$ cat config.mk
export PLATFORM = asap7
export DESIGN_NAME = period_meter
export DESIGN_NICKNAME = d
export VERILOG_FILES = /design/src/rtl/period_meter.sv
export SDC_FILE = /design/constraint.sdc
export NUM_CORES = 1
export LEC_CHECK = 0
export CAP_MARGIN = 20
export CORE_MARGIN = 2
export CORE_UTILIZATION = 35
export CORNER = BC
export DETAILED_ROUTE_END_ITERATION = 8
export DONT_BUFFER_PORTS = 1
export GPL_TIMING_DRIVEN = 0
export SLEW_MARGIN = 15
export SYNTH_ARGS = -nofsm -noshare
export SYNTH_HDL_FRONTEND = slang
export SYNTH_SLANG_ARGS = --single-unit
$ cat constraint.sdc
# times in ps, capacitances in fF
create_clock -name CLKin -period 240 [get_ports CLKin]
set_input_delay 0 -clock CLKin [delete_from_list [all_inputs] [get_ports CLKin]]
set_output_delay 0 -clock CLKin [all_outputs]
set_load 0.5 [all_outputs]
$ cat src/rtl/period_meter.sv
// Period meter: counts CLKin cycles between rising edges of an asynchronous input.
// Single-shot or continuous; a timeout flags dead or too-slow inputs.
//
// state   | meaning
// IDLE    | waiting for start; edges ignored
// ARM     | waiting for the first rising edge of sig_in
// MEASURE | counting cycles until the next rising edge
module period_meter #(
  parameter int CNT_W       = 32,
  parameter int SYNC_STAGES = 2,
  parameter int TIMEOUT     = 50000000
) (
  input  logic             CLKin,
  input  logic             clr,
  input  logic             sig_in,
  input  logic             start,
  input  logic             cont,
  output logic [CNT_W-1:0] period,
  output logic             valid,
  output logic             overflow,
  output logic             busy
);

  typedef enum logic [1:0] {
    IDLE    = 2'd0,
    ARM     = 2'd1,
    MEASURE = 2'd2
  } state_t;

  localparam logic [CNT_W-1:0] TIMEOUT_C = CNT_W'(TIMEOUT);

  state_t                 state_q, state_d;
  logic [SYNC_STAGES-1:0] sync_q, sync_d;
  logic                   hist_q, hist_d;
  logic [CNT_W-1:0]       cnt_q, cnt_d;
  logic [CNT_W-1:0]       period_q, period_d;
  logic                   valid_q, valid_d;
  logic                   ovf_q, ovf_d;
  logic                   busy_q, busy_d;
  logic                   edge_p;

  // Shift sig_in through the synchronizer; the history flop gives a one-cycle rise pulse.
  assign sync_d = {sync_q[SYNC_STAGES-2:0], sig_in};
  assign hist_d = sync_q[SYNC_STAGES-1];
  assign edge_p = sync_q[SYNC_STAGES-1] & ~hist_q;

  always_comb begin
    state_d  = state_q;
    cnt_d    = cnt_q;
    period_d = period_q;
    ovf_d    = ovf_q;
    valid_d  = 1'b0;
    case (state_q)
      IDLE: begin
        if (start) begin
          state_d = ARM;
          cnt_d   = '0;
        end
      end
      ARM: begin
        if (edge_p) begin
          state_d = MEASURE;
          cnt_d   = CNT_W'(1);
        end else if (cnt_q == TIMEOUT_C) begin
          state_d  = IDLE;
          cnt_d    = '0;
          period_d = '0;
          ovf_d    = 1'b1;
          valid_d  = 1'b1;
        end else begin
          cnt_d = cnt_q + CNT_W'(1);
        end
      end
      MEASURE: begin
        // An edge on the timeout cycle still yields a normal result.
        if (edge_p) begin
          period_d = cnt_q;
          ovf_d    = 1'b0;
          valid_d  = 1'b1;
          if (cont) begin
            cnt_d = CNT_W'(1);
          end else begin
            state_d = IDLE;
            cnt_d   = '0;
          end
        end else if (cnt_q == TIMEOUT_C) begin
          state_d  = IDLE;
          cnt_d    = '0;
          period_d = '0;
          ovf_d    = 1'b1;
          valid_d  = 1'b1;
        end else begin
          cnt_d = cnt_q + CNT_W'(1);
        end
      end
      default: begin
        state_d = IDLE;
        cnt_d   = '0;
      end
    endcase
    busy_d = (state_d == ARM) || (state_d == MEASURE);
  end

  always_ff @(posedge CLKin or negedge clr) begin
    if (!clr) begin
      state_q  <= IDLE;
      sync_q   <= '0;
      hist_q   <= 1'b0;
      cnt_q    <= '0;
      period_q <= '0;
      valid_q  <= 1'b0;
      ovf_q    <= 1'b0;
      busy_q   <= 1'b0;
    end else begin
      state_q  <= state_d;
      sync_q   <= sync_d;
      hist_q   <= hist_d;
      cnt_q    <= cnt_d;
      period_q <= period_d;
      valid_q  <= valid_d;
      ovf_q    <= ovf_d;
      busy_q   <= busy_d;
    end
  end

  assign period   = period_q;
  assign valid    = valid_q;
  assign overflow = ovf_q;
  assign busy     = busy_q;

endmodule

# --- After elaboration in Yosys (flattened, before gate mapping) ---
# Index checks and enable logic that the tools add are counted.
totals:
  reg_bits: 72
  out_inout_bits: 35
  elab_cells: 46
  inputBits: 5
classes:
  muxes: 24
  bitwise: 2
  n_addsub: 1
  eq_ne: 7
  reduce_logical: 4
op_table:
  columns: ["op", "count"]
  rows:
  - ["32-bit two-way mux", 7]
  - ["32-bit one-hot mux with 3 select lines", 1]
  - ["32-bit one-hot mux with 2 select lines", 1]
  - ["32-bit by 1-bit adder with 32-bit output (second input constant)", 1]
  - ["32-bit by 26-bit == test with 1-bit output (second input constant)", 1]
  - ["2-bit two-way mux", 5]
  - ["1-bit two-way mux", 7]
  - ["2-bit one-hot mux with 3 select lines", 1]
  - ["2-bit by 1-bit == test with 1-bit output (second input constant)", 2]
  - ["2-bit == test (second input constant)", 2]
  - ["2-bit != test (second input constant)", 2]
  - ["1-bit one-hot mux with 2 select lines", 2]
  - ["2-bit logical NOT", 1]
  - ["2-bit AND reduction", 1]
  - ["2-bit nonzero test", 1]
  - ["1-bit AND", 1]
  - ["1-bit logical OR", 1]
  - ["1-bit NOT", 1]

# --- Depth between registers and ports, before layout ---
# Gate-level depths: netlist of the first run.
logic_depth:
  depth_word: 6
  depth_mapped: 8
  ltp_nobuf: 5

# --- Worst setup path before layout of the first run ---
# OpenSTA, ideal clock, no wires.
synth_path:
  path_kind: "reg-to-reg"
  from: "register cnt_q[7]"
  to: "register cnt_q[19]"
  n_path_buf: 0
  arrival_time_ps: 207.8
  period_less_slack_ps: 222.5
  setup_time_ps: 14.7
  stages_incl_launch_ff: 6
  path_slack_ps: 17.5
  t_required_ps: 225.3
  cell_sequence: "DFFASRHQNx1 OR4x2 OR4x1 OR4x2 XOR2x2 OA21x2"
synth_between:
  elab_chain_len: 4
  elab_cells_between_ends: 6
  cone_classes: "1 x add/sub; 1 x eq/ne; 4 x mux"
synth_lines:
  columns: ["item", "line_no", "rtl"]
  rows:
  - ["start, declared", "35", "logic [CNT_W-1:0] cnt_q, cnt_d;"]
  - ["start signal, assigned", "118", "cnt_q <= cnt_d;"]
  - ["32-bit by 1-bit adder with 32-bit output / 32-bit by 26-bit == test with 1-bit output (equally long branches)", null, null]
  - ["32-bit two-way mux (*)", "64, 86", null]
  - ["32-bit two-way mux (on tied branches)", "76, 61", null]
  - ["32-bit one-hot mux with 3 select lines (*)", "53", "case (state_q)"]
# Mark *: on every way between the ends. The rest lies on a longest branch, timed or not.
# A chain may end at the register's enable or synchronous reset.

# --- Worst setup path after layout of the first run ---
layout_path:
  from: "register cnt_q[6]"
  to: "register cnt_q[19]"
# The elaborated chain is that of the path after synthesis.

==> metrics.sh, run 1 <==
GRT_MAX_DEGREE=73
DRT-PASS1-ITER-COUNT=4
SYNTH_TOP_CELLS_BY_AREA='DFFASRHQNx1_ASAP7_75t_R, AOI211x1_ASAP7_75t_R, AND2x2_ASAP7_75t_R'
DETAILEDPLACE.WORSTSLACK_PS=4.44
SYN-INSTANCE-COUNT=367
PLACE.GP.CONGESTION=0.547
NUM_VIAS=3882
CLKSINKCOUNT=72
POWER.NET_SWITCHING_mW=0.538
R2R.WORST_PATH.CELLS=6
HOLD-PATH-CELL-COUNT=5
CTS.REPORTEDPATHS.CLKPINSLEW_PS=17
PLACEDINSTANCEAREA_UM2=62.6
HIGHEST_NET_FANOUT_ALONG_THE_WORST_PATH=7
SYNTHDOMINANTCELLAREASHARE_PCT=48.0
STDCELL_COUNT=575
PLACE.PORT_BUFFERS=0
GRT_USE_TOTAL_PCT=5.22
YS_ASYNC_SR_FRACTION_PCT=100
CPPEAKSTAGEDELAY_PS=44
POWER_FRAC_CLOCK_PCT=22.3
INITIALDRTVIOLATIONCOUNT=91
TIMING.CLOCK.SKEW_PS=2.90
WORSTREG2REGEND='cnt_q[19]'
IOS=40
WORST_R2R_STARTPOINT='cnt_q[6]'
HTREEDEPTH=3
CLK_LATENCY_PS=47
CRITICAL-PATH-SLOWEST-CELL='DFFASRHQNx1_ASAP7_75t_R'
PROPORTION_OF_TOTAL_POWER_DUE_TO_NET_SWITCHING_PCT=34.7
PLACE.DETAILED.INSTANCES=530
IRDROPWORSTVDD_mV=5.37
SYNTH.MOST_COMMON_CELL='DFFASRHQNx1_ASAP7_75t_R'
ROUTE.DETAILED.WL_PER_INST_UM=2.05
DOMINANTREGCELLSYNTH='DFFASRHQNx1_ASAP7_75t_R'
TRITONCTS_CLOCK_TREE='built'
CRIT_BUF_INV=1
INITIAL_CORE_UTIL_PCT=36.2
MIN-DELAY-PATH-CLASS='input pin to flip-flop'
ROOT_BUFFER='BUFx4_ASAP7_75t_R'
ROUTE.M3.WL_UM=592
LEAKAGE_nW=31.4
HOLD_SLACK_PS=7.57
DRC_ERRORS=0
TIMING.CRITICAL_PATH.MAX_DELAY_FAMILY='simple AND/OR/NAND/NOR gates'
POWER_PER_CELL_AREA_mW_PER_MM2=23000
TIMING.CRITICAL_PATH.TO='cnt_q[19]'
MAX_SLEW.WORST_PIN.SLEW_PS=54.3
HP-START='cont'
WORSTPATHARRIVAL_PS=270
SYNTH-SEQ-AREA-SHARE_PCT=48.0
RSZ_0062_RAISED_AFTER_GLOBAL_ROUTING='false'
YOSYS.CELL_TYPES.COUNT=30
GRT_OVERFLOW_TOTAL=0
RUN_STATUS='finished, final reports clean'
WL_M2_UM=482
DR_WL_M4_UM=81
SYNTHESIZED_AREA_PER_CELL_UM2=0.155
POST_CTS.RESIZED_INSTANCES=0
VIAS_PER_CELL=6.75
FLOORPLAN.DIE_AREA_UM2=280
DIE_H_UM=16.7
SYNTH_SEQ_CELLS=72
AREA_GROWTH_PCT=18.4
CORE.ROWCOUNT=46
SETUP_WS_PS=3.71
PATH_CELLS='BUFx6f > OR4x2 > OR4x1 > OR4x2 > XOR2x2 > OA21x2'
TIMING.CRITICAL_PATH.DEPTH=6
NETLIST.TOP_CELL.BY_AREA='DFFASRHQNx1_ASAP7_75t_R'
POST-ROUTE-CELL-AREA_UM2=67.3
TIMING.FINAL.HOLD_VIOLATIONS=0
COMMONEST_CELLS_POST_SYNTH='DFFASRHQNx1_ASAP7_75t_R, INVx1_ASAP7_75t_R, AND2x2_ASAP7_75t_R, AOI211x1_ASAP7_75t_R, NAND2x1_ASAP7_75t_R'
SYNTH_WARNINGS=1
STARTPOINT_TYPE='flip-flop'
R2R_SETUP_SLACK_PS=4
SETUP_TNS_PS=0
POWER.SHARE.SEQUENTIAL_PCT=40.7
DRIVE_GT1_SHARE_PCT=33.5
DRT-TOTAL-WL_MM=1.18
WORST_EP_REQUIRED_PS=274
MAXCAPVIOLATIONS=0
SETUP_VIOL_COUNT_FINAL=0
FINAL_MIN_PERIOD_OVER_CLOCK_PERIOD_PCT=98.5
P_INT_mW=1.01
FINISH.NET_COUNT=484
FINAL.MIN_CLOCK_PERIOD_PS=236
POWER.SHARE.COMBINATIONAL_PCT=37.1
HIGHEST_ROUTED_METAL_LAYER='M5'
DPL.HPWL_UM=860
ANTENNA-DIODE-COUNT=0
MAXCLOCKFREQUENCY_GHz=4.23
MAXSLEWVIOLCOUNT=0
CORE_AREA_UM2=157
MAPPEDNETLISTAREA_UM2=56.8
WIRE_LENGTH_OF_THE_FIRST_GLOBAL_ROUTING_PASS_MM=1.89
DIE-WIDTH_UM=16.7
MAX_SLEW_MARGIN_PCT=83.0
SETUP.WORST_PATH.CLASS='flip-flop to flip-flop'
WORST_SETUP_PATH_STARTPOINT='cnt_q[6]'
VIAS_IN_THE_FIRST_GLOBAL_ROUTE=3636
CTS_INSERTED_BUFFERS=9
FINALCOREUTILIZATION_PCT=42.9
WORST_PATH_MOST_REPEATED_CELL='OR4x2_ASAP7_75t_R'
MAX-CLOCK-PATH-BUFFERS=2
ANTENNA_VIOLATING_NETS_POST_ROUTE=0
ENDPOINT_KIND='flip-flop'
DESIGN_POWER_TOTAL_mW=1.55
FILLERINSTANCES=807
-- flip-flops by register name, summed over array words and instances (netlist names) --
register and cells:
busy 1, cnt_q 32, hist_q 1, overflow 1
period 32, state_q 2, sync_q 2, valid 1
-- routing by layer --
layer,vias up,track usage [%]
M7,-,0
M6,0,0
M5,0,1.27
M4,27,2.19
M3,178,10.5
M2,2248,11.4
M1,1429,-
-- area by class of cell --
cell class              count  area [um^2]  share of cell area, %
flip-flops and latches     72         27.3                   40.6
multi-input cells         220         25.2                   37.5
tie cells                  72         3.15                   4.68
repair buffers             30         2.78                   4.14
well taps                  92         2.68                   3.99
inverters                  51         2.23                   3.32
plain buffers              23         2.03                   3.01
clock buffers              14         1.81                   2.69
clock inverters             1       0.0875                  0.130
-- worst register-to-register path, delay by kind of cell, from the launching register on --
| family | cells | stage delay [ps] |
|---|---|---|
| simple gates | 3 | 118 |
| flops | 1 | 44 |
| xor+xnor | 1 | 28 |
| buf+inv | 1 | 18 |
| compound gates | 1 | 15 |
-- worst min path at each step --
stage,endpoint,slack (ps)
after floorplan,busy,-17
after global placement,sync_q[0],-10
after detailed placement,period[16],-11
after CTS,period[16],1
after global routing,state_q[1],5
final,state_q[1],8
-- power groups by stage --
stage	Combinational [mW]	Sequential, mW	Clock (mW)
2_1_floorplan	0.478	0.630	0
3_3_place_gp	0.539	0.641	0
3_5_place_dp	0.542	0.644	0
4_1_cts	0.571	0.635	0.351
5_1_grt	0.618	0.640	0.366
6_report	0.574	0.630	0.345
-- layout by cell type, fill, tap and decap left out, types with 2 or more instances in the layout --
master                   count
OAI21x1_ASAP7_75t_R          7
OR3x1_ASAP7_75t_R           13
OR2x2_ASAP7_75t_R            7
OA222x2_ASAP7_75t_R          3
BUFx8_ASAP7_75t_R            2
OR5x1_ASAP7_75t_R            8
XOR2x2_ASAP7_75t_R           3
TIEHIx1_ASAP7_75t_R         72
BUFx12_ASAP7_75t_R           2
BUFx6f_ASAP7_75t_R           4
OA21x2_ASAP7_75t_R          11
AOI21x1_ASAP7_75t_R          3
BUFx2_ASAP7_75t_R           37
XNOR2x2_ASAP7_75t_R          4
AO21x1_ASAP7_75t_R           9
OA211x2_ASAP7_75t_R         22
OR4x1_ASAP7_75t_R           21
BUFx16f_ASAP7_75t_R          2
AOI211x1_ASAP7_75t_R        33
NAND2x1_ASAP7_75t_R         24
BUFx3_ASAP7_75t_R           11
AND2x2_ASAP7_75t_R          37
BUFx4_ASAP7_75t_R            9
NOR2x1_ASAP7_75t_R           3
INVx1_ASAP7_75t_R           51
OR4x2_ASAP7_75t_R            3
NOR3x1_ASAP7_75t_R           3
DFFASRHQNx1_ASAP7_75t_R     72
-- timing repair --
| action | in CTS | in global routing |
|---|---|---|
| hold buffers | 16 | 5 |
| endpoints found under the hold margin | 79 | 72 |
| endpoints found under the setup margin | 0 | 3 |
| setup buffers | 0 | 7 |
-- kinds of logic (layout without fill, tap and decap cells) --
kind of cell	Yosys count	in the layout	share of synthesized area, %
and+or+nand+nor	122	122	20.3
AOI/OAI and AO/OA	91	91	22.1
buffers and inverters	74	119	7.49
DFF	72	72	48.0
xor gates and xnor gates	7	7	1.98
other	1	72	0.0770
Note: power is estimated with default switching activity, not from simulation.
==> run 2, diff against run 1 <==
--- a/config.mk
+++ b/config.mk
@@ -5,13 +5,14 @@
 export SDC_FILE = /design/constraint.sdc
 export NUM_CORES = 1
 export LEC_CHECK = 0
+export BUFFER_PORTS_ARGS = -buffer_cell BUFx3_ASAP7_75t_R
 export CAP_MARGIN = 20
 export CORE_MARGIN = 2
-export CORE_UTILIZATION = 35
+export CORE_UTILIZATION = 59
 export CORNER = BC
 export DETAILED_ROUTE_END_ITERATION = 8
-export DONT_BUFFER_PORTS = 1
 export GPL_TIMING_DRIVEN = 0
+export PLACE_DENSITY = 0.81
 export SLEW_MARGIN = 15
 export SYNTH_ARGS = -nofsm -noshare
 export SYNTH_HDL_FRONTEND = slang
==> run 2 against run 1 <==
Global-route usage rose by 1.7 points. Combinational power rose by 26%. Critical path type unchanged. Highest routed layer unchanged. Count of clock-buffer cells in the layout did not move. Routed wire length fell by 6.9%. Register-to-register slack barely moved. Non-clock buffer count rose by 36. Via count rose by 3.7%. Clock skew rose by 1.9 ps. Largest cell class unchanged. Sequential power barely moved. Core utilization rose by 33 points.
==> metrics.sh, run 2 (synthesized netlist as in run 1, its figures left out) <==
WORSTPATHARRIVAL_PS=271
CPPEAKSTAGEDELAY_PS=57
HIGHEST_NET_FANOUT_ALONG_THE_WORST_PATH=7
IRDROPWORSTVDD_mV=7.13
SETUP.WORST_PATH.CLASS='flip-flop to flip-flop'
TIMING.CLOCK.SKEW_PS=4.77
LEAKAGE_nW=34.2
WIRE_LENGTH_OF_THE_FIRST_GLOBAL_ROUTING_PASS_MM=1.78
WORST_EP_REQUIRED_PS=274
VIAS_IN_THE_FIRST_GLOBAL_ROUTE=3634
MIN-DELAY-PATH-CLASS='input pin to flip-flop'
ANTENNA-DIODE-COUNT=0
DR_WL_M4_UM=93
CTS.REPORTEDPATHS.CLKPINSLEW_PS=26
FINISH.NET_COUNT=520
POWER_PER_CELL_AREA_mW_PER_MM2=24300
CLK_LATENCY_PS=48
FINALCOREUTILIZATION_PCT=76.1
GRT_USE_TOTAL_PCT=6.96
SETUP_TNS_PS=0
FLOORPLAN.DIE_AREA_UM2=191
RUN_STATUS='finished, final reports clean'
VIAS_PER_CELL=6.83
PLACEDINSTANCEAREA_UM2=65.4
WL_M2_UM=417
DIE-WIDTH_UM=13.8
ANTENNA_VIOLATING_NETS_POST_ROUTE=0
AREA_GROWTH_PCT=23.1
SETUP_WS_PS=3.06
MAX-CLOCK-PATH-BUFFERS=2
PLACE.PORT_BUFFERS=39
DRC_ERRORS=0
TIMING.FINAL.HOLD_VIOLATIONS=0
MAX_SLEW.WORST_PIN.SLEW_PS=58.7
WORST_PATH_MOST_REPEATED_CELL='OR4x2_ASAP7_75t_R'
IOS=40
CTS_INSERTED_BUFFERS=9
CRITICAL-PATH-SLOWEST-CELL='DFFASRHQNx1_ASAP7_75t_R'
PATH_CELLS='OR4x2 > OR4x1 > OR4x2 > XOR2x2 > OA21x2'
SETUP_VIOL_COUNT_FINAL=0
TRITONCTS_CLOCK_TREE='built'
ROUTE.M3.WL_UM=562
POST-ROUTE-CELL-AREA_UM2=69.9
MAX_SLEW_MARGIN_PCT=81.7
DIE_H_UM=13.8
CORE.ROWCOUNT=35
HOLD_SLACK_PS=3.62
STARTPOINT_TYPE='flip-flop'
ENDPOINT_KIND='flip-flop'
ROUTE.DETAILED.WL_PER_INST_UM=1.86
DETAILEDPLACE.WORSTSLACK_PS=6.46
CORE_AREA_UM2=91.9
ROOT_BUFFER='BUFx2_ASAP7_75t_R'
DRT-TOTAL-WL_MM=1.10
DPL.HPWL_UM=795
DRIVE_GT1_SHARE_PCT=38.3
INITIAL_CORE_UTIL_PCT=61.9
MAXSLEWVIOLCOUNT=0
INITIALDRTVIOLATIONCOUNT=150
MAXCLOCKFREQUENCY_GHz=4.22
GRT_MAX_DEGREE=73
HTREEDEPTH=3
PLACE.GP.CONGESTION=0.645
CLKSINKCOUNT=72
MAXCAPVIOLATIONS=0
RSZ_0062_RAISED_AFTER_GLOBAL_ROUTING='false'
FINAL.MIN_CLOCK_PERIOD_PS=237
FINAL_MIN_PERIOD_OVER_CLOCK_PERIOD_PCT=98.7
NUM_VIAS=4027
GRT_OVERFLOW_TOTAL=0
MOST_FREQUENT_CELLS_IN_THE_LAYOUT='DFFASRHQNx1_ASAP7_75t_R, TIEHIx1_ASAP7_75t_R, BUFx3_ASAP7_75t_R'
DRT-PASS1-ITER-COUNT=4
[run 2: cell type report]
| class | count | area, um^2 |
|---|---|---|
| Buffer | 23 | 2.03 |
| Fill cell | 454 | 21.9 |
| Clock inverter | 2 | 0.175 |
| Multi-Input combinational cell | 220 | 25.2 |
| Tap cell | 70 | 2.04 |
| Inverter | 51 | 2.23 |
| Timing Repair Buffer | 66 | 6.02 |
| Sequential cell | 72 | 27.3 |
| Clock buffer | 14 | 1.76 |
| Tie cell | 72 | 3.15 |
[run 2: what timing repair did]
item | 4_1_cts | 5_1_grt
hold endpoints to repair | 77 | 15
setup endpoints to repair | 1 | 4
resized for setup | 0 | 0
setup buffers | 3 | 7
hold buffers | 12 | 3
[run 2: metal layers]
metal | global-route usage, % | vias to the layer above | part of all wire (%)
M7 | 0 | - | 0
M6 | 0 | 0 | 0
M5 | 1.88 | 0 | 2.4
M4 | 2.10 | 42 | 8.5
M3 | 14.3 | 259 | 51
M2 | 15.5 | 2224 | 38
M1 | - | 1502 | -
[run 2: per-stage QoR]
step / total power, mW / std cells
final: 1.70 / 590
after global placement: 1.34 / 547
after global routing: 1.77 / 590
after CTS: 1.70 / 578
after detailed placement: 1.35 / 547
after floorplan: 1.11 / 438
[run 2: power breakdown]
group	internal [mW]	switching (mW)	leakage, nW
combinational	0.401	0.323	24.7
sequential	0.539	0.0903	7.87
clock	0.187	0.162	1.59
[run 2: worst max-delay path, delay by kind of cell, from the launching register on]
| kind | cells | cell delay (ps) |
|---|---|---|
| compound gates | 1 | 15 |
| xor+xnor | 1 | 28 |
| flops | 1 | 57 |
| simple gates | 3 | 123 |
[run 2: worst paths after layout]
kind	start	to	cells past startpoint	slack (ps)
max	cnt_q[9]	cnt_q[19]	5	3
min	cont	state_q[1]	5	4
max reg2reg	cnt_q[9]	cnt_q[19]	5	3
min reg2reg	sync_q[0]	sync_q[1]	1	32
max in group asynchronous	clr	overflow	8	139
min in group asynchronous	clr	period[5]	6	10
==> run 3, diff against run 2 <==
--- a/config.mk
+++ b/config.mk
@@ -8,11 +8,11 @@
 export BUFFER_PORTS_ARGS = -buffer_cell BUFx3_ASAP7_75t_R
 export CAP_MARGIN = 20
 export CORE_MARGIN = 2
-export CORE_UTILIZATION = 59
+export CORE_UTILIZATION = 55
 export CORNER = BC
 export DETAILED_ROUTE_END_ITERATION = 8
 export GPL_TIMING_DRIVEN = 0
-export PLACE_DENSITY = 0.81
+export PLACE_DENSITY = 0.76
 export SLEW_MARGIN = 15
 export SYNTH_ARGS = -nofsm -noshare
 export SYNTH_HDL_FRONTEND = slang
==> run 3 against run 2 <==
The run now ends with negative setup slack unresolved. Clock skew decreased by 0.75 ps. Count of clock-buffer cells in the layout decreased by 1. Total power is 2.5% lower. Sequential cell count unchanged. Final cell count shrank 0.17%. Largest cell class unchanged. Largest power group unchanged.
==> metrics.sh, run 3 (synthesized netlist as in run 1, its figures left out) <==
CTS.REPORTEDPATHS.CLKPINSLEW_PS=27
SETUP_WS_PS=-0.419
HTREEDEPTH=3
RUN_STATUS='finished with violations'
DRT-TOTAL-WL_MM=1.10
ROOT_BUFFER='BUFx2_ASAP7_75t_R'
MAXSLEWVIOLCOUNT=0
POWER_PER_CELL_AREA_mW_PER_MM2=24100
DRC_ERRORS=0
GRT_MAX_DEGREE=59
FINISH.NET_COUNT=515
FINAL.MIN_CLOCK_PERIOD_PS=240
VIAS_IN_THE_FIRST_GLOBAL_ROUTE=3645
ANTENNA-DIODE-COUNT=0
CRITICAL-PATH-SLOWEST-CELL='DFFASRHQNx1_ASAP7_75t_R'
FLOORPLAN.DIE_AREA_UM2=201
SETUP_TNS_PS=-0.419
TIMING.FINAL.HOLD_VIOLATIONS=0
RSZ_0062_RAISED_AFTER_GLOBAL_ROUTING='true'
FINAL_MIN_PERIOD_OVER_CLOCK_PERIOD_PCT=100
MOST_FREQUENT_CELLS_IN_THE_LAYOUT='DFFASRHQNx1_ASAP7_75t_R, TIEHIx1_ASAP7_75t_R, INVx1_ASAP7_75t_R'
LEAKAGE_nW=32.8
SETUP.WORST_PATH.CLASS='flip-flop to flip-flop'
STARTPOINT_TYPE='flip-flop'
TIMING.CLOCK.SKEW_PS=4.02
MAX_SLEW.WORST_PIN.SLEW_PS=193
CORE_AREA_UM2=101
WORSTPATHARRIVAL_PS=274
FAILED_CHECKS='negative setup slack'
PATH_CELLS='OR4x2 > OR4x1 > OR4x2 > XOR2x2 > OA21x2'
MAXCAPVIOLATIONS=0
POST_CTS.RESIZED_INSTANCES=0
PLACE.PORT_BUFFERS=39
CPPEAKSTAGEDELAY_PS=58
IRDROPWORSTVDD_mV=8.08
FINALCOREUTILIZATION_PCT=68.3
MIN-DELAY-PATH-CLASS='input pin to asynchronous set/reset pin'
MAX-CLOCK-PATH-BUFFERS=2
GRT_OVERFLOW_TOTAL=0
CORE.ROWCOUNT=37
ENDPOINT_KIND='flip-flop'
DIE_H_UM=14.2
CLKSINKCOUNT=72
MAX_SLEW_MARGIN_PCT=39.8
GRT_USE_TOTAL_PCT=6.87
CLK_LATENCY_PS=46
HIGHEST_NET_FANOUT_ALONG_THE_WORST_PATH=7
PLACE.GP.CONGESTION=0.653
ANTENNA_VIOLATING_NETS_POST_ROUTE=0
WORST_EP_REQUIRED_PS=273
MAXCLOCKFREQUENCY_GHz=4.16
WORST_SETUP_PATH_STARTPOINT='cnt_q[9]'
DPL.HPWL_UM=817
TRITONCTS_CLOCK_TREE='built'
IOS=40
INITIALDRTVIOLATIONCOUNT=121
WIRE_LENGTH_OF_THE_FIRST_GLOBAL_ROUTING_PASS_MM=1.81
SETUP_VIOL_COUNT_FINAL=1
INITIAL_CORE_UTIL_PCT=56.3
ROUTE.DETAILED.WL_PER_INST_UM=1.87
AREA_GROWTH_PCT=21.3
CTS_INSERTED_BUFFERS=9
DESIGN_POWER_TOTAL_mW=1.66
DRT-PASS1-ITER-COUNT=4
DRIVE_GT1_SHARE_PCT=37.7
WORST_PATH_MOST_REPEATED_CELL='OR4x2_ASAP7_75t_R'
DIE-WIDTH_UM=14.2
WORST_R2R_STARTPOINT='cnt_q[9]'
VIAS_PER_CELL=6.73
NUM_VIAS=3963
-- run 3: cell types whose count changed in the layout (fill, tap and decap cells not counted) --
cell,previous run,this run
BUFx8_ASAP7_75t_R,1,2
BUFx12_ASAP7_75t_R,4,2
BUFx3_ASAP7_75t_R,53,50
INVx4_ASAP7_75t_R,0,2
INVx5_ASAP7_75t_R,1,0
BUFx16f_ASAP7_75t_R,2,0
-- run 3: critical path: cells and delay by family, from the launching register on --
kind             cells  cell delay [ps]
XOR/XNOR             1               28
AND/OR/NAND/NOR      3              123
flip-flops           1               58
AO/OA/AOI/OAI        1               15
-- run 3: final timing paths --
check,end,slack (ps),cells after the start
hold / removal,cnt_q[5],2,5
hold reg to reg,sync_q[1],32,1
setup / recovery,cnt_q[19],-0.4,5
setup reg to reg,cnt_q[19],-0.4,5
max in group asynchronous,hist_q,168,5
min in group CLKin,state_q[1],5,5
-- run 3: stage by stage --
stage	std cells	setup WS [ps]	cell area (um^2)	hold slack, ps
CTS	583	0.777	68.4	1.08
finish	589	-0.419	68.9	1.78
floorplan	438	17.5	59.9	-16.9
global placement	551	6.76	65.5	0.266
detailed placement	551	5.37	65.5	0.292
global route	589	-3.71	68.9	0.764
-- run 3: layer usage --
| layer | track usage [%] | wire length, um | up-vias |
|---|---|---|---|
| M1 | - | - | 1492 |
| M2 | 15.5 | 401 | 2178 |
| M3 | 14.0 | 554 | 260 |
| M4 | 2.29 | 113 | 33 |
| M5 | 1.67 | 30 | 0 |
| M6 | 0 | 0 | 0 |
| M7 | 0 | 0 | - |
-- run 3: what timing repair did --
| item | 4_1_cts | 5_1_grt |
|---|---|---|
| setup buffers | 1 | 6 |
| pin swaps | 0 | 0 |
| setup endpoints to repair | 1 | 5 |
| hold buffers | 15 | 0 |
| endpoints found under the hold margin | 77 | 0 |
-- run 3: cell type report --
cell class              instances  area (um^2)
plain buffers                  23         2.03
clock buffers                  13         1.47
clock inverters                 3        0.248
fillers                       537         32.0
inverters                      51         2.23
multi-input cells             220         25.2
flip-flops and latches         72         27.3
well taps                      74         2.16
tie cells                      72         3.15
repair buffers                 61         5.12
-- run 3: report_power, final --
group / total, mW / switching, mW / leakage (nW) / internal (mW)
logic: 0.719 / 0.324 / 23.6 / 0.396
registers: 0.626 / 0.0869 / 7.87 / 0.540
clock network: 0.313 / 0.162 / 1.33 / 0.151
total: 1.66 / 0.572 / 32.8 / 1.09
